Note: the PDK is modified. The flow below ran on IHP SG13G2 with a modified .lib file, in which the cells' delays, pin capacitances and power were randomly rescaled. The results are therefore not those of the original IHP SG13G2. The other PDK files (.lef, .gds, wire RC) are unchanged.

### src/rtl/mul_wb_queue_pkg.sv
// Default widths shared by the multiply writeback path.
package mul_wb_queue_pkg;

  localparam int unsigned MWQ_WORD_SIZE       = 32;
  localparam int unsigned MWQ_INSTR_TYPE_SZ   = 4;
  localparam int unsigned MWQ_ROB_ENTRY_WIDTH = 6;
  localparam int unsigned MWQ_DEPTH           = 4;

endpackage

### src/rtl/mul_wb_queue_sync_fifo.sv
// Generic in-order FIFO with synchronous reset that also clears storage.
module sync_fifo #(
  parameter int unsigned WIDTH = 8,
  parameter int unsigned DEPTH = 4
) (
  input  logic                       clk,
  input  logic                       reset,
  input  logic                       push,
  input  logic                       pop,
  input  logic [WIDTH-1:0]           din,
  output logic [WIDTH-1:0]           dout,
  output logic [$clog2(DEPTH):0]     count
);

  localparam int unsigned AW = $clog2(DEPTH);

  logic [WIDTH-1:0] mem_q [DEPTH];
  logic [WIDTH-1:0] mem_d [DEPTH];
  logic [AW-1:0]    head_q, head_d;
  logic [AW-1:0]    tail_q, tail_d;
  logic [AW:0]      count_q, count_d;

  always_comb begin
    mem_d   = mem_q;
    head_d  = head_q;
    tail_d  = tail_q;
    if (push) begin
      mem_d[tail_q] = din;
      tail_d        = tail_q + 1'b1;
    end
    if (pop) begin
      head_d = head_q + 1'b1;
    end
    count_d = count_q + {{AW{1'b0}}, push} - {{AW{1'b0}}, pop};
  end

  always_ff @(posedge clk) begin
    if (reset) begin
      for (int unsigned i = 0; i < DEPTH; i++) begin
        mem_q[i] <= '0;
      end
      head_q  <= '0;
      tail_q  <= '0;
      count_q <= '0;
    end else begin
      mem_q   <= mem_d;
      head_q  <= head_d;
      tail_q  <= tail_d;
      count_q <= count_d;
    end
  end

  assign dout  = mem_q[head_q];
  assign count = count_q;

endmodule

### src/rtl/mul_wb_queue.sv
// Multiply writeback queue: buffers results until the shared write port grants.
module mul_wb_queue
  import mul_wb_queue_pkg::*;
#(
  parameter int unsigned WORD_SIZE       = MWQ_WORD_SIZE,
  parameter int unsigned INSTR_TYPE_SZ   = MWQ_INSTR_TYPE_SZ,
  parameter int unsigned ROB_ENTRY_WIDTH = MWQ_ROB_ENTRY_WIDTH,
  parameter int unsigned DEPTH           = MWQ_DEPTH
) (
  input  logic                       clk,
  input  logic                       reset,
  input  logic                       in_valid,
  input  logic [INSTR_TYPE_SZ-1:0]   in_instruction_type,
  input  logic [WORD_SIZE-1:0]       in_pc,
  input  logic [WORD_SIZE-1:0]       in_result,
  input  logic [ROB_ENTRY_WIDTH-1:0] in_rob_id,
  output logic                       stall_out,
  input  logic                       wb_grant,
  output logic                       wb_valid,
  output logic [INSTR_TYPE_SZ-1:0]   wb_instruction_type,
  output logic [WORD_SIZE-1:0]       wb_pc,
  output logic [WORD_SIZE-1:0]       wb_result,
  output logic [ROB_ENTRY_WIDTH-1:0] wb_rob_id,
  output logic [$clog2(DEPTH):0]     count
);

  localparam int unsigned CW = $clog2(DEPTH) + 1;
  localparam int unsigned PW = INSTR_TYPE_SZ + 2 * WORD_SIZE + ROB_ENTRY_WIDTH;
  localparam logic [CW-1:0] FULL_CNT = CW'(DEPTH);

  logic          full;
  logic          push;
  logic          pop;
  logic [PW-1:0] fifo_din;
  logic [PW-1:0] fifo_dout;

  assign full      = (count == FULL_CNT);
  assign wb_valid  = (count != '0);
  assign pop       = wb_valid && wb_grant;
  // A pop in the same cycle frees a slot, so a full queue can still accept.
  assign push      = in_valid && (!full || pop);
  assign stall_out = full && !pop;

  assign fifo_din = {in_instruction_type, in_pc, in_result, in_rob_id};
  assign {wb_instruction_type, wb_pc, wb_result, wb_rob_id} = fifo_dout;

  sync_fifo #(
    .WIDTH (PW),
    .DEPTH (DEPTH)
  ) u_fifo (
    .clk   (clk),
    .reset (reset),
    .push  (push),
    .pop   (pop),
    .din   (fifo_din),
    .dout  (fifo_dout),
    .count (count)
  );

endmodule

### config.mk
export PLATFORM = ihp-sg13g2
export DESIGN_NAME = mul_wb_queue
export DESIGN_NICKNAME = d
export VERILOG_FILES = /design/src/rtl/mul_wb_queue_pkg.sv /design/src/rtl/mul_wb_queue_sync_fifo.sv /design/src/rtl/mul_wb_queue.sv
export SDC_FILE = /design/constraint.sdc
export NUM_CORES = 1
export LEC_CHECK = 0
export BUFFER_PORTS_ARGS = -buffer_cell sg13g2_buf_1
export CORE_MARGIN = 25
export CORE_UTILIZATION = 59
export CTS_CLUSTER_SIZE = 4
export DETAILED_ROUTE_END_ITERATION = 16
export LIB_FILES = /design/modified/sg13g2_stdcell_typ_1p20V_25C.lib
export PLACE_DENSITY = 0.87
export SLEW_MARGIN = 20
export SYNTH_ARGS = -nofsm -noshare
export SYNTH_HDL_FRONTEND = slang
export SYNTH_SLANG_ARGS = --single-unit
### constraint.sdc
create_clock -name clk -period 1.6 [get_ports clk]
set_input_delay 0.32 -clock clk [delete_from_list [all_inputs] [get_ports clk]]
set_output_delay 0.32 -clock clk [all_outputs]
set_load 0.01 [all_outputs]
### ihp-sg13g2_excerpts/config.mk
# Some lines of ihp-sg13g2/config.mk
# The design's config.mk overrides what is set with ?=.
export DONT_USE_CELLS += \
sg13g2_lgcp_1 \
sg13g2_sighold \
sg13g2_slgcp_1 \
sg13g2_dfrbp_2
export IO_PLACER_V ?= Metal2
export IO_PLACER_H ?= Metal3
export CORE_MARGIN ?= 17.5
export PLACE_DENSITY ?= 0.65
export MIN_ROUTING_LAYER    ?= Metal2
export MAX_ROUTING_LAYER    ?= Metal5
### ihp-sg13g2_excerpts/tech.lef
# Some lines of ihp-sg13g2/lef/sg13g2_tech.lef
LAYER Metal1
  TYPE ROUTING ;
  DIRECTION HORIZONTAL ;
  PITCH 0.42 ;
  WIDTH 0.16 ;
END Metal1
LAYER Metal2
  TYPE ROUTING ;
  DIRECTION VERTICAL ;
  PITCH 0.48 ;
  WIDTH 0.20 ;
END Metal2
LAYER Metal3
  TYPE ROUTING ;
  DIRECTION HORIZONTAL ;
  PITCH 0.42 ;
  WIDTH 0.20 ;
END Metal3
LAYER Metal4
  TYPE ROUTING ;
  DIRECTION VERTICAL ;
  PITCH 0.48 ;
  WIDTH 0.20 ;
END Metal4
LAYER Metal5
  TYPE ROUTING ;
  DIRECTION HORIZONTAL ;
  PITCH 0.42 ;
  WIDTH 0.20 ;
END Metal5
# Some lines of ihp-sg13g2/lef/sg13g2_stdcell.lef
SITE CoreSite
  CLASS CORE ;
  SIZE 0.48 BY 3.78 ;
END CoreSite
### ihp-sg13g2_excerpts/setRC.tcl
# Some lines of ihp-sg13g2/setRC.tcl
# Resistance in kohm and capacitance in pF, per um of wire. Final timing uses extracted values instead.
set_layer_rc -layer Metal2 -resistance 2.53519E-03 -capacitance 1.69121E-04
set_layer_rc -layer Metal3 -resistance 1.54329E-03 -capacitance 1.82832E-04
set_layer_rc -layer Metal4 -resistance 6.31424E-04 -capacitance 1.66454E-04
set_layer_rc -layer Metal5 -resistance 6.84051E-04 -capacitance 8.57431E-05
set_wire_rc -signal -resistance 2.07259E-03 -capacitance 1.73072E-04
set_wire_rc -clock -resistance 2.48603E-03 -capacitance 1.44812E-04
### ihp-sg13g2_excerpts/modified/cells.lib
/* Modified .lib (not the original IHP SG13G2 values) */
/* Excerpt of the modified library that the flow read. It holds, for a selection of cell families,
   the type with the most total area after synthesis of the first run. It also covers part of the
   worst setup path after layout of the first run. Delay tables are given for some arcs of that
   path, cut to the rows and columns near its slews and loads. Where several tables fit an arc's
   edges, the slowest sets its delay; tables that set no delay on this path are left out. The other
   tables are samples, cut to their first index points. Everything else is left out. */
/* /design/modified/sg13g2_stdcell_typ_1p20V_25C.lib (modified) */
library (sg13g2_stdcell_typ_1p20V_25C) {
  delay_model : table_lookup;
  capacitive_load_unit (1,pf);
  leakage_power_unit : "1pW";
  time_unit : "1ns";
  voltage_unit : "1V";
  nom_voltage : 1.2;
  power_lut_template (POWER_7x7ds1) {
    variable_1 : input_transition_time;
    variable_2 : total_output_net_capacitance;
  }
  lu_table_template (TIMING_DELAY_7x7ds1) {
    variable_1 : input_net_transition;
    variable_2 : total_output_net_capacitance;
  }
  power_lut_template (passive_POWER_7x1ds1) {
    variable_1 : input_transition_time;
  }
  cell (sg13g2_a21oi_1) {
    area : 9.072;
    cell_leakage_power : 69.831;
    pin (Y) {
      direction : "output";
      function : "!((A1*A2)+B1)";
      timing () {
        related_pin : "A1";
        timing_sense : negative_unate;
        timing_type : combinational;
        cell_rise (TIMING_DELAY_7x7ds1) {
          index_1 ("0.0186, 0.0966, 0.174");
          index_2 ("0.001, 0.0234, 0.039");
          values ( \
            "0.0403428, 0.153685, 0.231113", \
            "0.0624771, 0.181599, 0.259392", \
            "0.0745935, 0.205069, 0.283852" \
          );
        }
      }
    }
    pin (A1) {
      direction : "input";
      capacitance : 0.0039181;
    }
    pin (A2) {
      direction : "input";
      capacitance : 0.00396434;
    }
    pin (B1) {
      direction : "input";
      capacitance : 0.00374178;
    }
  }
  cell (sg13g2_and4_1) {
    area : 14.5152;
    cell_leakage_power : 107.855;
    pin (X) {
      direction : "output";
      function : "(A*B*C*D)";
      timing () {
        related_pin : "A";
        timing_sense : positive_unate;
        timing_type : combinational;
        cell_rise (TIMING_DELAY_7x7ds1) {
          index_1 ("0.0186, 0.0966, 0.174");
          index_2 ("0.001, 0.0234");
          values ( \
            "0.16271, 0.28121", \
            "0.20572, 0.325201", \
            "0.240848, 0.36164" \
          );
        }
      }
    }
    pin (A) {
      direction : "input";
      capacitance : 0.00286742;
    }
    pin (B) {
      direction : "input";
      capacitance : 0.00301991;
    }
    pin (C) {
      direction : "input";
      capacitance : 0.00301434;
    }
    pin (D) {
      direction : "input";
      capacitance : 0.00302397;
    }
  }
  cell (sg13g2_buf_1) {
    area : 7.2576;
    cell_leakage_power : 71.7061;
    pin (X) {
      direction : "output";
      function : "A";
    }
    pin (A) {
      direction : "input";
      capacitance : 0.00224076;
    }
  }
  cell (sg13g2_buf_2) {
    area : 9.072;
    pin (X) {
      direction : "output";
      function : "A";
      timing () {
        related_pin : "A";
        timing_sense : positive_unate;
        timing_type : combinational;
        cell_fall (TIMING_DELAY_7x7ds1) {
          index_1 ("0.0186, 0.0966, 0.174");
          index_2 ("0.001, 0.0468");
          values ( \
            "0.0720363, 0.14463", \
            "0.114848, 0.188976", \
            "0.142995, 0.21937" \
          );
        }
      }
    }
    pin (A) {
      direction : "input";
      capacitance : 0.00259307;
    }
  }
  cell (sg13g2_buf_8) {
    area : 23.5872;
    pin (X) {
      direction : "output";
      function : "A";
      timing () {
        related_pin : "A";
        timing_sense : positive_unate;
        timing_type : combinational;
        cell_rise (TIMING_DELAY_7x7ds1) {
          index_1 ("0.0186, 0.0966, 0.174");
          index_2 ("0.001, 0.1872, 0.312");
          values ( \
            "0.0659271, 0.151879, 0.203642", \
            "0.110541, 0.19788, 0.249467", \
            "0.139566, 0.229222, 0.280698" \
          );
        }
      }
    }
    pin (A) {
      direction : "input";
      capacitance : 0.00848012;
    }
  }
  cell (sg13g2_dfrbpq_1) {
    area : 48.9888;
    cell_leakage_power : 326.73;
    pin (Q) {
      direction : "output";
      function : "IQ";
    }
    pin (CLK) {
      direction : "input";
      capacitance : 0.00318513;
      internal_power () {
        rise_power (passive_POWER_7x1ds1) {
          index_1 ("0.0186, 0.0966");
          values ( \
            "0.0121515, 0.0117266" \
          );
        }
      }
    }
    pin (D) {
      direction : "input";
      capacitance : 0.00163256;
    }
    pin (RESET_B) {
      direction : "input";
      capacitance : 0.00584966;
    }
    ff (IQ,IQN) {
      clear : "RESET_B'";
      clocked_on : "CLK";
      next_state : "D";
    }
  }
  cell (sg13g2_dfrbpq_2) {
    area : 50.8032;
    pin (Q) {
      direction : "output";
      function : "IQ";
      timing () {
        related_pin : "CLK";
        timing_sense : non_unate;
        timing_type : rising_edge;
        cell_rise (TIMING_DELAY_7x7ds1) {
          index_1 ("0.0186, 0.0966, 0.174");
          index_2 ("0.001, 0.0468");
          values ( \
            "0.190926, 0.272739", \
            "0.233732, 0.315535", \
            "0.263015, 0.3448" \
          );
        }
      }
    }
    pin (CLK) {
      direction : "input";
      capacitance : 0.00319592;
    }
    pin (D) {
      direction : "input";
      capacitance : 0.00163677;
    }
    pin (RESET_B) {
      direction : "input";
      capacitance : 0.00590033;
    }
    ff (IQ,IQN) {
      clear : "RESET_B'";
      clocked_on : "CLK";
      next_state : "D";
    }
  }
  cell (sg13g2_inv_1) {
    area : 5.4432;
    cell_leakage_power : 52.2927;
    pin (Y) {
      direction : "output";
      function : "!(A)";
      timing () {
        related_pin : "A";
        timing_sense : negative_unate;
        timing_type : combinational;
        cell_rise (TIMING_DELAY_7x7ds1) {
          index_1 ("0.0186, 0.0966, 0.174");
          index_2 ("0.001, 0.0234");
          values ( \
            "0.0205647, 0.0848969", \
            "0.0398334, 0.127379", \
            "0.0494593, 0.16103" \
          );
        }
      }
    }
    pin (A) {
      direction : "input";
      capacitance : 0.00329757;
    }
  }
  cell (sg13g2_mux4_1) {
    area : 38.1024;
    cell_leakage_power : 204.589;
    pin (X) {
      direction : "output";
      function : "(A0*(!S0*!S1))+(A1*(S0*!S1))+(A2*(!S0*S1))+(A3*(S0*S1))";
      timing () {
        related_pin : "S0";
        timing_sense : negative_unate;
        timing_type : combinational;
        when : "(A2 * !A3 * S1)";
        cell_fall (TIMING_DELAY_7x7ds1) {
          index_1 ("0.0186, 0.0966, 0.174");
          index_2 ("0.001, 0.0234");
          values ( \
            "0.309788, 0.438489", \
            "0.372741, 0.501217", \
            "0.412899, 0.541236" \
          );
        }
      }
      internal_power () {
        related_pin : "S1";
        rise_power (POWER_7x7ds1) {
          index_1 ("0.0186, 0.0966, 0.174");
          index_2 ("0.001, 0.0234");
          values ( \
            "0.00646973, 0.00673003", \
            "0.00672499, 0.00704027", \
            "0.00696158, 0.00720005" \
          );
        }
      }
    }
    pin (A0) {
      direction : "input";
      capacitance : 0.00311629;
    }
    pin (A1) {
      direction : "input";
      capacitance : 0.00309091;
    }
    pin (A2) {
      direction : "input";
      capacitance : 0.00311478;
    }
    pin (A3) {
      direction : "input";
      capacitance : 0.00318395;
    }
    pin (S0) {
      direction : "input";
      capacitance : 0.00923863;
    }
    pin (S1) {
      direction : "input";
      capacitance : 0.00562022;
    }
  }
  cell (sg13g2_nand2_1) {
    area : 7.2576;
    cell_leakage_power : 67.4338;
    pin (Y) {
      direction : "output";
      function : "!(A*B)";
      timing () {
        related_pin : "A";
        timing_sense : negative_unate;
        timing_type : combinational;
        cell_rise (TIMING_DELAY_7x7ds1) {
          index_1 ("0.0186, 0.0966, 0.174");
          index_2 ("0.001, 0.0234");
          values ( \
            "0.0354401, 0.135502", \
            "0.0681807, 0.20204", \
            "0.0845197, 0.25476" \
          );
        }
      }
      internal_power () {
        related_pin : "B";
        rise_power (POWER_7x7ds1) {
          index_1 ("0.0186, 0.0966, 0.174");
          index_2 ("0.001, 0.0234");
          values ( \
            "0.00157288, 0.00169185", \
            "0.00144987, 0.00158208", \
            "0.00154368, 0.00153236" \
          );
        }
      }
    }
    pin (A) {
      direction : "input";
      capacitance : 0.0032611;
    }
    pin (B) {
      direction : "input";
      capacitance : 0.00336528;
    }
  }
  cell (sg13g2_nor2b_1) {
    area : 9.072;
    cell_leakage_power : 59.9187;
    pin (Y) {
      direction : "output";
      function : "!(A+!B_N)";
      timing () {
        related_pin : "A";
        timing_sense : negative_unate;
        timing_type : combinational;
        cell_rise (TIMING_DELAY_7x7ds1) {
          index_1 ("0.0186, 0.0966");
          index_2 ("0.001, 0.0234, 0.039");
          values ( \
            "0.0317898, 0.151279, 0.23243", \
            "0.0524287, 0.183024, 0.264279" \
          );
        }
      }
    }
    pin (A) {
      direction : "input";
      capacitance : 0.00295271;
    }
    pin (B_N) {
      direction : "input";
      capacitance : 0.00228859;
    }
  }
  cell (sg13g2_o21ai_1) {
    area : 9.072;
    cell_leakage_power : 74.7176;
    pin (Y) {
      direction : "output";
      function : "!((A1+A2)*B1)";
      timing () {
        related_pin : "A1";
        timing_sense : negative_unate;
        timing_type : combinational;
        cell_rise (TIMING_DELAY_7x7ds1) {
          index_1 ("0.0186, 0.0966");
          index_2 ("0.001, 0.0234");
          values ( \
            "0.0909044, 0.304133", \
            "0.129674, 0.348204" \
          );
        }
      }
    }
    pin (A1) {
      direction : "input";
      capacitance : 0.00448416;
    }
    pin (A2) {
      direction : "input";
      capacitance : 0.004443;
    }
    pin (B1) {
      direction : "input";
      capacitance : 0.00426881;
    }
  }
  cell (sg13g2_or3_1) {
    area : 12.7008;
    cell_leakage_power : 96.3192;
    pin (X) {
      direction : "output";
      function : "(A+B+C)";
      timing () {
        related_pin : "A";
        timing_sense : positive_unate;
        timing_type : combinational;
        cell_rise (TIMING_DELAY_7x7ds1) {
          index_1 ("0.0186, 0.0966");
          index_2 ("0.001, 0.0234");
          values ( \
            "0.0677842, 0.138807", \
            "0.110714, 0.182151" \
          );
        }
      }
    }
    pin (A) {
      direction : "input";
      capacitance : 0.00339844;
    }
    pin (B) {
      direction : "input";
      capacitance : 0.0033112;
    }
    pin (C) {
      direction : "input";
      capacitance : 0.00314803;
    }
  }
  cell (sg13g2_tiehi) {
    area : 7.2576;
    cell_leakage_power : 35.4203;
    pin (L_HI) {
      direction : "output";
      function : "1";
    }
  }
  cell (sg13g2_xor2_1) {
    area : 14.5152;
    cell_leakage_power : 85.0158;
    pin (X) {
      direction : "output";
      function : "(A^B)";
      timing () {
        related_pin : "A";
        timing_sense : non_unate;
        timing_type : combinational;
        cell_rise (TIMING_DELAY_7x7ds1) {
          index_1 ("0.0186, 0.0966, 0.174");
          index_2 ("0.001, 0.0234");
          values ( \
            "0.0904383, 0.293627", \
            "0.134503, 0.344601", \
            "0.161469, 0.38751" \
          );
        }
      }
    }
    pin (A) {
      direction : "input";
      capacitance : 0.00505584;
    }
    pin (B) {
      direction : "input";
      capacitance : 0.00451934;
    }
  }
}
(results with the modified .lib)
After elaboration in Yosys (flattened, before gate mapping):

Cells that the tools add are included.

* flip-flop bits (word level): 303
* logic and storage cells: 31

* $add $sub $neg: 4
* $lt $le $gt $ge: 3
* equality and inequality tests: 1
* multiplexer cells: 6
* bitwise logic cells: 2
* reduce and logical (&&, ||, !) cells: 8

Operators with widths (number)
* 296-bit bitwise mux: 1
* 74-bit two-way mux: 3
* 74-bit binary-select mux with 2-bit select: 1
* 74-bit demux with 2-bit select: 1
* 3-bit >= comparator, second input constant: 2
* 2-bit NOT with 3-bit output: 2
* 2-bit by 1-bit adder with 2-bit output, second input constant: 2
* 1-bit logical AND: 4
* 3-bit by 1-bit adder with 3-bit output: 1
* 3-bit == test, second input constant: 1
* 3-bit by 1-bit < comparator with 1-bit output, second input constant: 1
* 3-bit nonzero test: 1
* 3-bit by 1-bit subtractor with 3-bit output: 1
* 1-bit logical NOT: 2
* 1-bit logical OR: 1

Logic depth before layout (Yosys ltp):

Gate-level depths: netlist of the first run.

* depth in word-level cells: 6
* gate-level depth with buffers: 9
* mapped depth without buffers: 4

Cells and area by module:

From an unflattened synthesis of the first run, not the netlist that was laid out.

* cells, all modules: 1372
* area, all modules: 27156.1 um^2

Modules (own cells, without submodules)
* sync_fifo: instances 1, cells each 1364, area each 27089.0 um^2, sequential area each 14843.6 um^2
* mul_wb_queue: instances 1, cells each 8, area each 67.1 um^2, sequential area each 0.0 um^2

Worst setup path after synthesis of the first run:

OpenSTA, ideal clock, no wires.

* path kind: input port to flip-flop
* start: input wb_grant
* end: register u_fifo.mem_q[235] in the netlist's numbering
* arrival: 1.393 ns
* required time: 1.453 ns
* slack: 0.061 ns
* stages: 9
* cells stage by stage: buf_4 -> nor2b_2 -> buf_8 -> and2_2 -> or4_1 -> buf_4 -> buf_16 -> buf_16 -> mux2_1

* cells in the longest elaborated chain, start to end: 3

RTL lines
* from (decl): RTL line mul_wb_queue.sv:18 `input logic wb_grant,`
* 1-bit logical AND: RTL line mul_wb_queue.sv:39 `assign pop = wb_valid && wb_grant;`
* 1-bit logical OR: RTL line mul_wb_queue.sv:41 `assign push = in_valid && (!full || pop);`
* 1-bit logical AND: RTL line mul_wb_queue.sv:41
* to (signal assigned): RTL line mul_wb_queue_sync_fifo.sv:46 `mem_q <= mem_d;`
* to (decl): RTL line mul_wb_queue_sync_fifo.sv:17 `logic [WIDTH-1:0] mem_q [DEPTH];`

Every way passes these cells.
A chain may end at the register's enable or synchronous reset.

Final worst setup path of the first run:

* start: register u_fifo.head_q[0]
* end: output wb_rob_id[2]

* cells in the longest elaborated chain, start to end: 4

RTL lines
* from (decl): RTL line mul_wb_queue_sync_fifo.sv:19 `logic [AW-1:0] head_q, head_d;`
* from (signal assigned): RTL line mul_wb_queue_sync_fifo.sv:42 `head_q <= '0;`
* from (signal assigned): RTL line mul_wb_queue_sync_fifo.sv:47 `head_q <= head_d;`
* 2-bit NOT with 3-bit output (not written as such): RTL line mul_wb_queue_sync_fifo.sv:53 `assign dout = mem_q[head_q];`
* 74-bit binary-select mux with 2-bit select: RTL line mul_wb_queue_sync_fifo.sv:53
* 74-bit two-way mux (not written as such) (2 in series): RTL line mul_wb_queue_sync_fifo.sv:53
* to (decl): RTL line mul_wb_queue.sv:23 `output logic [ROB_ENTRY_WIDTH-1:0] wb_rob_id,`

Every way passes these cells. The select of a mux whose other input is x is not followed.

Use of the excerpt's cells after synthesis of the first run:

Cells by type
* dfrbpq_1: number 303, total area 14843.6 um^2
* nand2_1: number 447, total area 3244.1 um^2
* mux4_1: number 74, total area 2819.6 um^2
* a21oi_1: number 229, total area 2077.5 um^2
* nor2b_1: number 151, total area 1369.9 um^2
* buf_1: number 55, total area 399.2 um^2
* buf_2: number 38, total area 344.7 um^2
* buf_8: number 5, total area 117.9 um^2
* xor2_1: number 3, total area 43.5 um^2
* o21ai_1: number 4, total area 36.3 um^2
* or3_1: number 2, total area 25.4 um^2
* and4_1: number 1, total area 14.5 um^2
* inv_1: number 2, total area 10.9 um^2
* tiehi: number 1, total area 7.3 um^2
* types not in the excerpt (15): number 124, total area 2215.3 um^2
* all cells: number 1439, total area 27569.8 um^2

Worst setup path after layout of the first run, arc by arc:

Extracted parasitics: loads include the wires, and delays are computed at the effective capacitance, not at the whole load.

* path kind: flip-flop to output port
* launch clock arrival: 0.4730 ns

Arc by arc
* dfrbpq_2: arc CLK->Q, transitions rise->rise, input wire delay 0.0000 ns, slew at the input 0.0243 ns, load 0.0370 pF, arc delay 0.2583 ns, arrival at the output 0.7313 ns
* buf_8: arc A->X, transitions rise->rise, input wire delay 0.0002 ns, slew at the input 0.0972 ns, load 0.1017 pF, arc delay 0.1565 ns, arrival at the output 0.8879 ns
* buf_8: arc A->X, transitions rise->rise, input wire delay 0.0029 ns, slew at the input 0.0759 ns, load 0.0872 pF, arc delay 0.1379 ns, arrival at the output 1.0287 ns
* mux4_1: arc S0->X, transitions rise->fall, input wire delay 0.0009 ns, slew at the input 0.0665 ns, load 0.0162 pF, arc delay 0.4356 ns, arrival at the output 1.4652 ns
* buf_2: arc A->X, transitions fall->fall, input wire delay 0.0003 ns, slew at the input 0.1270 ns, load 0.0134 pF, arc delay 0.1461 ns, arrival at the output 1.6116 ns

* arrival: 1.6118 ns
* required time: 1.2800 ns
* slack: -0.3318 ns

(results with the modified .lib)
==> run summary, run 1 <==
ratio of cells with drive above 1 in the final layout = 0.138
number of diodes = 0
Final Hold Viols = 0
area leader, netlist = dfrbpq_1
Synth warnings = 1
cell leakage power = 0.550 µW
Mean Syn Cell Area = 19.2 µm²
top-count cell post-synth = nand2_1
fin. max-slew vios = 0
area grow syn2layout = 34.6%
drt pass-1 iters = 4
DR iter-0 viols = 1030
# fillers = 1486
hold_buf cts = 0
Worst VDD drop = 22000 µV
Setup CP Type = reg2out
clock sink count = 303
CTS root buf = buf_8
Initial Util = 0.604
die area = 70800 µm²
Post-Syn Instances = 1439
largest net degree at the start of global routing = 17
cell mode on critical path = buf_8
final setup fails = 74
Tap Count = 0
power density cells = 683 nW/µm²
pre-CTS setup slack = -0.112 ns
unrepaired setup endpoints after global routing = yes
Slew headroom = 0.906
max_cap viols = 0
ordered list of cells on the worst path = buf_8 > buf_8 > mux4_1 > buf_2
worst min path class = in2reg
Final Non-Filler Cells = 2100
Pwr Total = 25300 µW
clock latency on the worst-skew pair = 0.49 ns
synth cell count leaders = nand2_1, dfrbpq_1, a21oi_1, nor2b_1, mux2_1
RD Place Congestion = 0.509
Routed WL = 68400 µm
status = complete, but fails checks
clk_skew = 0.0153 ns
initial antenna violation count = 0
failing checks = max-fanout violations, negative setup slack
die width = 266 µm
dpl cells = 1992
Arr. time, crit path = 1.61 ns
first-pass GRT wire length = 102000 µm
Reg clk slew, reported paths = 0.03 ns
die height = 266 µm
Yosys top cell area share = 0.538
CTS max path bufs = 3
Core ar. = 45600 µm²
Critical Path RT = 1.28 ns
final setup margin = -0.332 ns
Post-DRT Antenna Nets = 0
Area contributors post-synth = dfrbpq_1, nand2_1, mux4_1, a21oi_1, mux2_1
Seq cells post-synth = 303
Synth Cell Area = 27600 µm²
crit-path max cell delay = 0.44 ns
H-Tree Depth = 4
DR DRC count = 0
ys flop type = dfrbpq_1
crit share post-route = 1.21
vias in the first global route = 13000
total gr overflow = 0
via count = 13200
crit path launch type = flop
max frequency = 0.518 GHz
post-synthesis sequential area ratio = 0.538
wire length per cell = 32.6 µm
slew of the pin with the lowest slew margin = 0.237 ns
Buf+Inv Stages, Crit Path = 3
cell family with most CP delay = buffers and inverters
nets = 2175
Cell Rows = 56
input/output buffers = 156
IO Count = 157
CP Max Fanout = 7
worst reg-to-reg setup slack = 0.08 ns
Netlist cell types = 29
Num CTS Buffers = 93
total track usage = 0.126
dpl hpwl = 43800 µm
Crit-path slowest cell = mux4_1
CTS tree = done
pins over their fanout limit = 1
Via density = 6.29
crit path time final = 1.93 ns
CP Capture Type = output port
TNS Setup = -17.08 ns
## layout make-up
type | instances | area [µm²] | area share
repair buffers | 387 | 4420 | 0.119
flip-flops and latches | 303 | 14800 | 0.400
clock inverters | 1 | 5.44 | 0.000147
clock buffers | 97 | 4380 | 0.118
inverters | 2 | 10.9 | 0.000293
tie cells | 303 | 2200 | 0.0593
multi-input cells | 1007 | 11200 | 0.303
## worst reg2reg max path, stage delays in order, from the launching register on
cell	delay, ns
dfrbpq_1	0.27
nand3_1	0.22
a21oi_1	0.17
buf_4	0.22
buf_4	0.19
nand2_1	0.15
a21oi_1	0.14
## repair_timing
item | 4_1_cts | 5_1_grt
setup endpoints to repair | 77 | 86
setup buffers | 2 | 8
pin swaps | 0 | 1
endpoints found under the hold margin | 0 | 0
gates resized for setup | 69 | 39
## layout by cell type (no fill, tap or decap)
cell | synthesis | routed
xnor2_1 | 1 | 1
buf_16 | 7 | 108
xor2_1 | 3 | 3
nor2_1 | 4 | 4
a21o_1 | 3 | 3
buf_4 | 21 | 26
and4_1 | 1 | 1
nor2b_1 | 151 | 151
o21ai_1 | 4 | 4
a21oi_1 | 229 | 228
inv_1 | 2 | 3
or3_1 | 2 | 2
nand3b_1 | 2 | 2
nand3_1 | 3 | 3
or2_1 | 1 | 1
dfrbpq_1 | 303 | 301
or4_1 | 1 | 1
buf_2 | 38 | 99
nand2_1 | 447 | 445
nand2_2 | 0 | 2
a22oi_1 | 1 | 1
and2_2 | 1 | 1
buf_8 | 5 | 49
a21oi_2 | 0 | 1
dfrbpq_2 | 0 | 2
mux2_1 | 76 | 76
buf_1 | 55 | 202
tiehi | 1 | 303
nor2_2 | 1 | 1
nor4_1 | 1 | 1
mux4_1 | 74 | 74
nor2b_2 | 1 | 1
## registers in the layout (all words and copies together) (netlist names)
name	flops
u_fifo.head_q	2
u_fifo.count	3
u_fifo.mem_q	296
u_fifo.tail_q	2
## layer usage
metal | wire (µm) | track usage | part of all wire | up-vias
Metal5 | 96 | 0 | 0.0014 | -
Metal4 | 4910 | 0.00867 | 0.072 | 7
Metal3 | 25600 | 0.165 | 0.37 | 671
Metal2 | 37900 | 0.349 | 0.55 | 6291
Metal1 | - | - | - | 6232
## kinds of logic after synthesis
family,count (synthesis),synth area share
and+or+nand+nor,616,0.174
xor gates and xnor gates,4,0.00211
other,1,0.000263
DFF,303,0.538
AOI/OAI and AO/OA,237,0.0784
buffers and inverters,128,0.0542
muxes,150,0.152
## report_power, final
part / internal (µW) / total, µW / switching (µW)
sequential: 11700 / 11800 / 119
combinational: 913 / 1820 / 906
clock: 8370 / 11700 / 3310
## metrics by stage
stage,hold slack [ns],instance area (µm²),utilization
floorplan,0.332,29800,-
global placement,0.339,32000,0.702
global route,0.0762,37100,0.813
detailed placement,0.344,32000,0.702
finish,0.114,37100,0.813
CTS,0.0670,36800,0.807
## final timing paths
path / from / end / cells after the start
worst max-delay path: u_fifo.head_q[0] / wb_rob_id[2] / 4
worst min-delay path: in_pc[9] / u_fifo.mem_q[121] / 3
worst max register to register: u_fifo.tail_q[0] / u_fifo.mem_q[59] / 6
worst min register to register: u_fifo.mem_q[220] / u_fifo.mem_q[220] / 2
No activity file was read; power rests on OpenSTA's default activity.
==> inputs of run 2 (changes only) <==
--- a/config.mk
+++ b/config.mk
@@ -6,12 +6,14 @@
 export NUM_CORES = 1
 export LEC_CHECK = 0
 export BUFFER_PORTS_ARGS = -buffer_cell sg13g2_buf_1
+export CAP_MARGIN = 20
 export CORE_MARGIN = 25
-export CORE_UTILIZATION = 59
+export CORE_UTILIZATION = 44
+export CTS_BUF_LIST = sg13g2_buf_16
 export CTS_CLUSTER_SIZE = 4
 export DETAILED_ROUTE_END_ITERATION = 16
 export LIB_FILES = /design/modified/sg13g2_stdcell_typ_1p20V_25C.lib
-export PLACE_DENSITY = 0.87
+export PLACE_DENSITY = 0.69
 export SLEW_MARGIN = 20
 export SYNTH_ARGS = -nofsm -noshare
 export SYNTH_HDL_FRONTEND = slang
(results with the modified .lib)
==> run 2 against run 1 <==
The run still ends with max-fanout violations, negative setup slack unresolved. Routed wire length shrank 14%. Critical path depth grew 1. Worst hold slack gained 0.091 ns. Sequential power about the same. Sequential share of layout area decreased by 0.48 points. Sequential cell count unchanged. Critical path type unchanged. Largest cell class unchanged. Highest routed layer unchanged.
==> run summary, run 2 (same netlist as run 1, synthesis figures left out) <==
status = complete, but fails checks (unchanged)
failing checks = max-fanout violations, negative setup slack (unchanged)
Reg clk slew, reported paths = 0.03 ns (about the same)
pre-CTS setup slack = -0.0429 ns (was -0.112 ns)
Cell Area, Placed = 32500 µm² (was 32000 µm²)
Largest register FFs = 296 (unchanged)
Slew headroom = 0.908 (was 0.906)
RR Endpoint = u_fifo.mem_q[119] (was u_fifo.mem_q[59])
pins over their fanout limit = 1 (unchanged)
WL Metal3 = 25900 µm (was 25600 µm)
Setup crit start = u_fifo.head_q[0] (unchanged)
Cell Rows = 65 (was 56)
TNS Setup = -10.41 ns (was -17.08 ns)
CTS max path bufs = 3 (unchanged)
Initial Util = 0.450 (was 0.604)
die area = 90200 µm² (was 70800 µm²)
ordered list of cells on the worst path = buf_16 > buf_16 > buf_16 > mux4_1 > buf_2 (was buf_8 > buf_8 > mux4_1 > buf_2)
DR DRC count = 0 (unchanged)
DR iter-0 viols = 563 (was 1030)
total gr overflow = 0 (unchanged)
die width = 300 µm (was 266 µm)
Routed WL = 58900 µm (was 68400 µm)
Most flops, register = u_fifo.mem_q (unchanged)
# fillers = 3020 (was 1486)
slew of the pin with the lowest slew margin = 0.229 ns (was 0.237 ns)
initial antenna violation count = 0 (unchanged)
WL Metal4 = 1080 µm (was 4910 µm)
H-Tree Depth = 4 (unchanged)
r2r startpoint = u_fifo.tail_q[0] (unchanged)
max_cap viols = 0 (unchanged)
Pwr Total = 25300 µW (about the same)
largest net degree at the start of global routing = 17 (unchanged)
cell leakage power = 1.10 µW (was 0.550 µW)
worst min path class = in2reg (unchanged)
Worst VDD drop = 23400 µV (was 22000 µV)
drt pass-1 iters = 5 (was 4)
Arr. time, crit path = 1.48 ns (was 1.61 ns)
CTS root buf = buf_16 (was buf_8)
CP Capture Type = output port (unchanged)
Final Hold Viols = 0 (unchanged)
via count = 11800 (was 13200)
crit path to = wb_result[28] (was wb_rob_id[2])
clock sink count = 303 (unchanged)
number of diodes = 0 (unchanged)
total track usage = 0.0853 (was 0.126)
nets = 2174 (was 2175)
wire length per cell = 28.0 µm (was 32.6 µm)
die height = 300 µm (was 266 µm)
Critical Path RT = 1.28 ns (about the same)
Post-DRT Antenna Nets = 0 (unchanged)
Buf+Inv Stages, Crit Path = 4 (was 3)
input/output buffers = 156 (unchanged)
crit share post-route = 1.13 (was 1.21)
hold_buf cts = 0 (unchanged)
max frequency = 0.555 GHz (was 0.518 GHz)
dpl hpwl = 43400 µm (was 43800 µm)
CP Max Fanout = 8 (was 7)
final setup fails = 74 (unchanged)
worst reg-to-reg setup slack = 0.09 ns (was 0.08 ns)
dpl cells = 1995 (was 1992)
IO Count = 157 (unchanged)
clock latency on the worst-skew pair = 0.38 ns (was 0.49 ns)
Final Non-Filler Cells = 2099 (was 2100)
cell mode on critical path = buf_16 (was buf_8)
Setup CP Type = reg2out (unchanged)
Via density = 5.64 (was 6.29)
RD Place Congestion = 0.520 (was 0.509)
clk_skew = 0.00746 ns (was 0.0153 ns)
CTS tree = done (unchanged)
first-pass GRT wire length = 90600 µm (was 102000 µm)
Worst Reg-to-Reg Cells = 6 (unchanged)
Num CTS Buffers = 93 (unchanged)
area grow syn2layout = 36.2% (was 34.6%)
CP Depth = 5 (was 4)
Tap Count = 0 (unchanged)
fin. max-slew vios = 0 (unchanged)
wire length on Metal2 = 31800 µm (was 37900 µm)
final setup margin = -0.202 ns (was -0.332 ns)
final instance area = 37500 µm² (was 37100 µm²)
crit-path max cell delay = 0.37 ns (was 0.44 ns)
commonest non-fill, non-tap cell in the layout = nand2_1 (unchanged)
crit path launch type = flop (unchanged)
power density cells = 674 nW/µm² (was 683 nW/µm²)
unrepaired setup endpoints after global routing = yes (unchanged)
vias in the first global route = 12600 (was 13000)
crit path time final = 1.80 ns (was 1.93 ns)
Crit-path slowest cell = mux4_1 (unchanged)
ratio of cells with drive above 1 in the final layout = 0.149 (was 0.138)
Core ar. = 61300 µm² (was 45600 µm²)
cell family with most CP delay = buffers and inverters (unchanged)
most frequent cells in the layout = nand2_1, tiehi, dfrbpq_1 (unchanged)
[run 2: cell type report]
cell class | instances | area (µm²) | area share
multi-input cells | 1007 | 11200 | 0.299
flip-flops and latches | 303 | 14800 | 0.395
repair buffers | 386 | 4850 | 0.129
tie cells | 303 | 2200 | 0.0586
inverters | 2 | 10.9 | 0.000290
clock buffers | 97 | 4400 | 0.117
clock inverters | 1 | 5.44 | 0.000145
[run 2: through the flow]
step	utilization	hold WS, ns
final	0.612	0.205
after global placement	0.529	0.338
after detailed placement	0.529	0.346
after CTS	0.610	0.158
after global routing	0.612	0.173
after floorplan	-	0.332
[run 2: how the worst min path moves through the flow]
stage                            startpoint                 to  slack, ns  cells past startpoint
after global placement     u_fifo.mem_q[23]   u_fifo.mem_q[23]       0.34                      2
after global routing          in_result[27]  u_fifo.mem_q[181]       0.17                      3
after floorplan           u_fifo.mem_q[148]  u_fifo.mem_q[148]       0.33                      2
after detailed placement  u_fifo.mem_q[206]  u_fifo.mem_q[206]       0.35                      2
after CTS                     in_result[24]   u_fifo.mem_q[30]       0.16                      3
final                             in_pc[17]  u_fifo.mem_q[203]       0.20                      3
[run 2: timing repair]
item | in CTS | in global routing
gates resized for setup | 102 | 18
setup buffers | 3 | 5
endpoints found under the setup margin | 74 | 82
cloned | 0 | 0
[run 2: routing by layer]
metal   up-vias  part of all wire  GRT usage
Metal5        -            0.0014          0
Metal2     5455              0.54      0.211
Metal3      169              0.44      0.137
Metal4        7             0.018   0.000810
Metal1     6205                 -          -
[run 2: where the power goes]
group          switching [µW]  internal, µW
sequential                103         11700
clock                    3260          8410
combinational             854           986
[run 2: worst reg2reg max path, stage delays in order (launching register included)]
cell	delay, ns
dfrbpq_1	0.25
nand3b_1	0.25
a21oi_1	0.15
buf_2	0.20
buf_2	0.23
nand2_1	0.17
a21oi_1	0.10
==> inputs of run 3 (changes only) <==
--- a/config.mk
+++ b/config.mk
@@ -8,13 +8,15 @@
 export BUFFER_PORTS_ARGS = -buffer_cell sg13g2_buf_1
 export CAP_MARGIN = 20
 export CORE_MARGIN = 25
-export CORE_UTILIZATION = 44
+export CORE_UTILIZATION = 50
 export CTS_BUF_LIST = sg13g2_buf_16
 export CTS_CLUSTER_SIZE = 4
 export DETAILED_ROUTE_END_ITERATION = 16
 export LIB_FILES = /design/modified/sg13g2_stdcell_typ_1p20V_25C.lib
-export PLACE_DENSITY = 0.69
+export PLACE_DENSITY = 0.76
+export SETUP_SLACK_MARGIN = 0.02
 export SLEW_MARGIN = 20
 export SYNTH_ARGS = -nofsm -noshare
 export SYNTH_HDL_FRONTEND = slang
+export SYNTH_HIERARCHICAL = 1
 export SYNTH_SLANG_ARGS = --single-unit
(results with the modified .lib)
==> run 3 against run 2 <==
The run still ends with max-fanout violations, negative setup slack unresolved. Routed wire length rose by 7.2%. Sequential cell count is the same. Synthesized cell count down 4.7%. Combinational power rose by 150%. Synthesized area down 1.5%. Maximum frequency is 0.30% higher. Cell count decreased by 1.6%. First-iteration DRC count rose by 8.7%. Die area shrank 11%.
==> run summary, run 3 <==
Via density = 5.95 (was 5.64)
clock sink count = 303 (unchanged)
Arr. time, crit path = 1.48 ns (about the same)
ys flop type = dfrbpq_1 (unchanged)
Synth Cell Area = 27200 µm² (was 27600 µm²)
Most flops, register = u_fifo/mem_q (was u_fifo.mem_q)
Initial Util = 0.507 (was 0.450)
most frequent cells in the layout = tiehi, dfrbpq_1, a21oi_1 (was nand2_1, tiehi, dfrbpq_1)
status = complete, but fails checks (unchanged)
first-pass GRT wire length = 95400 µm (was 90600 µm)
dpl hpwl = 45100 µm (was 43400 µm)
CTS max path bufs = 3 (unchanged)
total track usage = 0.101 (was 0.0853)
area leader, netlist = dfrbpq_1 (unchanged)
RD Place Congestion = 0.537 (was 0.520)
ratio of cells with drive above 1 in the final layout = 0.169 (was 0.149)
Cell Rows = 61 (was 65)
clock latency on the worst-skew pair = 0.38 ns (about the same)
Crit-path slowest cell = mux4_1 (unchanged)
top-count cell post-synth = dfrbpq_1 (was nand2_1)
largest net degree at the start of global routing = 17 (unchanged)
IO Count = 157 (unchanged)
clk_skew = 0.00919 ns (was 0.00746 ns)
number of diodes = 0 (unchanged)
nets = 2141 (was 2174)
Cell Area, Placed = 32500 µm² (about the same)
synth cell count leaders = dfrbpq_1, a21oi_1, nand2_1, nand3_1, nor2b_1 (was nand2_1, dfrbpq_1, a21oi_1, nor2b_1, mux2_1)
max_cap viols = 0 (unchanged)
die height = 283 µm (was 300 µm)
Critical Path RT = 1.28 ns (about the same)
worst reg-to-reg setup slack = 0.07 ns (was 0.09 ns)
Setup CP Type = reg2out (unchanged)
pre-CTS setup slack = -0.369 ns (was -0.0429 ns)
Seq cells post-synth = 303 (unchanged)
# fillers = 2202 (was 3020)
drt pass-1 iters = 4 (was 5)
input/output buffers = 156 (unchanged)
die width = 283 µm (was 300 µm)
worst min path class = in2reg (unchanged)
Slew headroom = 0.889 (was 0.908)
Area contributors post-synth = dfrbpq_1, mux4_1, a21oi_1, nand2_1, mux2_1 (was dfrbpq_1, nand2_1, mux4_1, a21oi_1, mux2_1)
Synth warnings = 4 (was 1)
area grow syn2layout = 40.4% (was 36.2%)
total gr overflow = 0 (unchanged)
wire length per cell = 30.5 µm (was 28.0 µm)
WL Metal3 = 27000 µm (was 25900 µm)
pins over their fanout limit = 1 (unchanged)
CP Capture Type = output port (unchanged)
crit path launch type = flop (unchanged)
Mean Syn Cell Area = 19.8 µm² (was 19.2 µm²)
DR iter-0 viols = 612 (was 563)
die area = 80100 µm² (was 90200 µm²)
CTS root buf = buf_16 (unchanged)
fin. max-slew vios = 0 (unchanged)
unrepaired setup endpoints after global routing = yes (unchanged)
Netlist cell types = 26 (was 29)
power density cells = 741 nW/µm² (was 674 nW/µm²)
cell family with most CP delay = multiplexers (was buffers and inverters)
crit path time final = 1.80 ns (about the same)
slew of the pin with the lowest slew margin = 0.278 ns (was 0.229 ns)
Reg clk slew, reported paths = 0.03 ns (about the same)
Routed WL = 63100 µm (was 58900 µm)
initial antenna violation count = 0 (unchanged)
Worst VDD drop = 23000 µV (was 23400 µV)
CP Max Fanout = 8 (unchanged)
wire length on Metal2 = 34400 µm (was 31800 µm)
DR DRC count = 0 (unchanged)
max frequency = 0.557 GHz (was 0.555 GHz)
H-Tree Depth = 4 (unchanged)
ordered list of cells on the worst path = buf_16 > buf_16 > mux4_1 > buf_2 (was buf_16 > buf_16 > buf_16 > mux4_1 > buf_2)
post-synthesis sequential area ratio = 0.547 (was 0.538)
commonest non-fill, non-tap cell in the layout = tiehi (was nand2_1)
Post-Syn Instances = 1372 (was 1439)
Yosys top cell area share = 0.547 (was 0.538)
WL Metal4 = 1690 µm (was 1080 µm)
final setup fails = 74 (unchanged)
final core occ = 0.712 (was 0.612)
cell leakage power = 0.816 µW (was 1.10 µW)
final instance area = 38100 µm² (was 37500 µm²)
Final Hold Viols = 0 (unchanged)
crit-path max cell delay = 0.42 ns (was 0.37 ns)
Largest register FFs = 296 (unchanged)
vias in the first global route = 12900 (was 12600)
Post-DRT Antenna Nets = 0 (unchanged)
via count = 12300 (was 11800)
CTS tree = done (unchanged)
Core ar. = 53600 µm² (was 61300 µm²)
failing checks = max-fanout violations, negative setup slack (unchanged)
final setup margin = -0.196 ns (was -0.202 ns)
TNS Setup = -8.73 ns (was -10.41 ns)
crit share post-route = 1.12 (was 1.13)
Num CTS Buffers = 93 (unchanged)
Buf+Inv Stages, Crit Path = 3 (was 4)
cell mode on critical path = buf_16 (unchanged)
Tap Count = 0 (unchanged)
[run 3: changes by cell type after synthesis, sizes merged, moves of 4 or more]
| cell | change |
|---|---|
| buf | +15 |
| nand3 | +146 |
| nor2b | -71 |
| o21ai | +70 |
| nand2 | -224 |
| a21oi | -4 |
[run 3: final cells by class]
type                       count  area [µm²]  area share
sequential                   303       14900       0.389
tie                          303        2200      0.0577
inverter                       3        16.3    0.000428
multi-input combinational    924       10900       0.286
clock buffer                  97        4400       0.115
clock inverter                 1        5.44    0.000143
timing repair buffer         435        5750       0.151
[run 3: metal layers]
metal / part of all wire / global-route usage
Metal2: 0.55 / 0.257
Metal3: 0.43 / 0.156
Metal4: 0.027 / 0.000425
Metal5: 0 / 0
[run 3: cell families after synthesis]
kind of cell    Yosys count  synth area share
compound gates          301             0.101
xor+xnor                  4           0.00214
buf+inv                 144            0.0535
flops                   303             0.547
mux                     151             0.155
other cells               1          0.000267
simple gates            468             0.142
[run 3: where the power goes]
part	switching [µW]	internal, µW	total [µW]
Combinational	1930	2670	4600
Sequential	160	11800	12000
Clock	3260	8410	11700
[run 3: worst min-delay path, delay by kind of cell]
family          cells  cell delay [ns]
compound gates      1             0.05
simple gates        1             0.08
buf+inv             1             0.10
[run 3: repair_timing]
action,CTS,global route
gates resized for setup,107,63
hold endpoints to repair,0,0
pin swaps,4,6
endpoints found under the setup margin,271,202
hold buffers,0,0
setup buffers,3,14
[run 3: stage by stage]
step / cells / hold WS, ns / power [µW]
floorplan: 1674 / 0.332 / 14800
global placement: 1946 / 0.338 / 16000
detailed placement: 1951 / 0.347 / 16100
CTS: 2052 / 0.177 / 28100
global route: 2066 / 0.199 / 28900
finish: 2066 / 0.226 / 28200
[run 3: final timing paths]
path	start	end	cells after the start
max	u_fifo/head_q[1]	wb_pc[12]	4
min	in_result[1]	u_fifo/mem_q[7]	3
max reg2reg	u_fifo/count[2]	u_fifo/mem_q[209]	8
min reg2reg	u_fifo/mem_q[21]	u_fifo/mem_q[21]	2
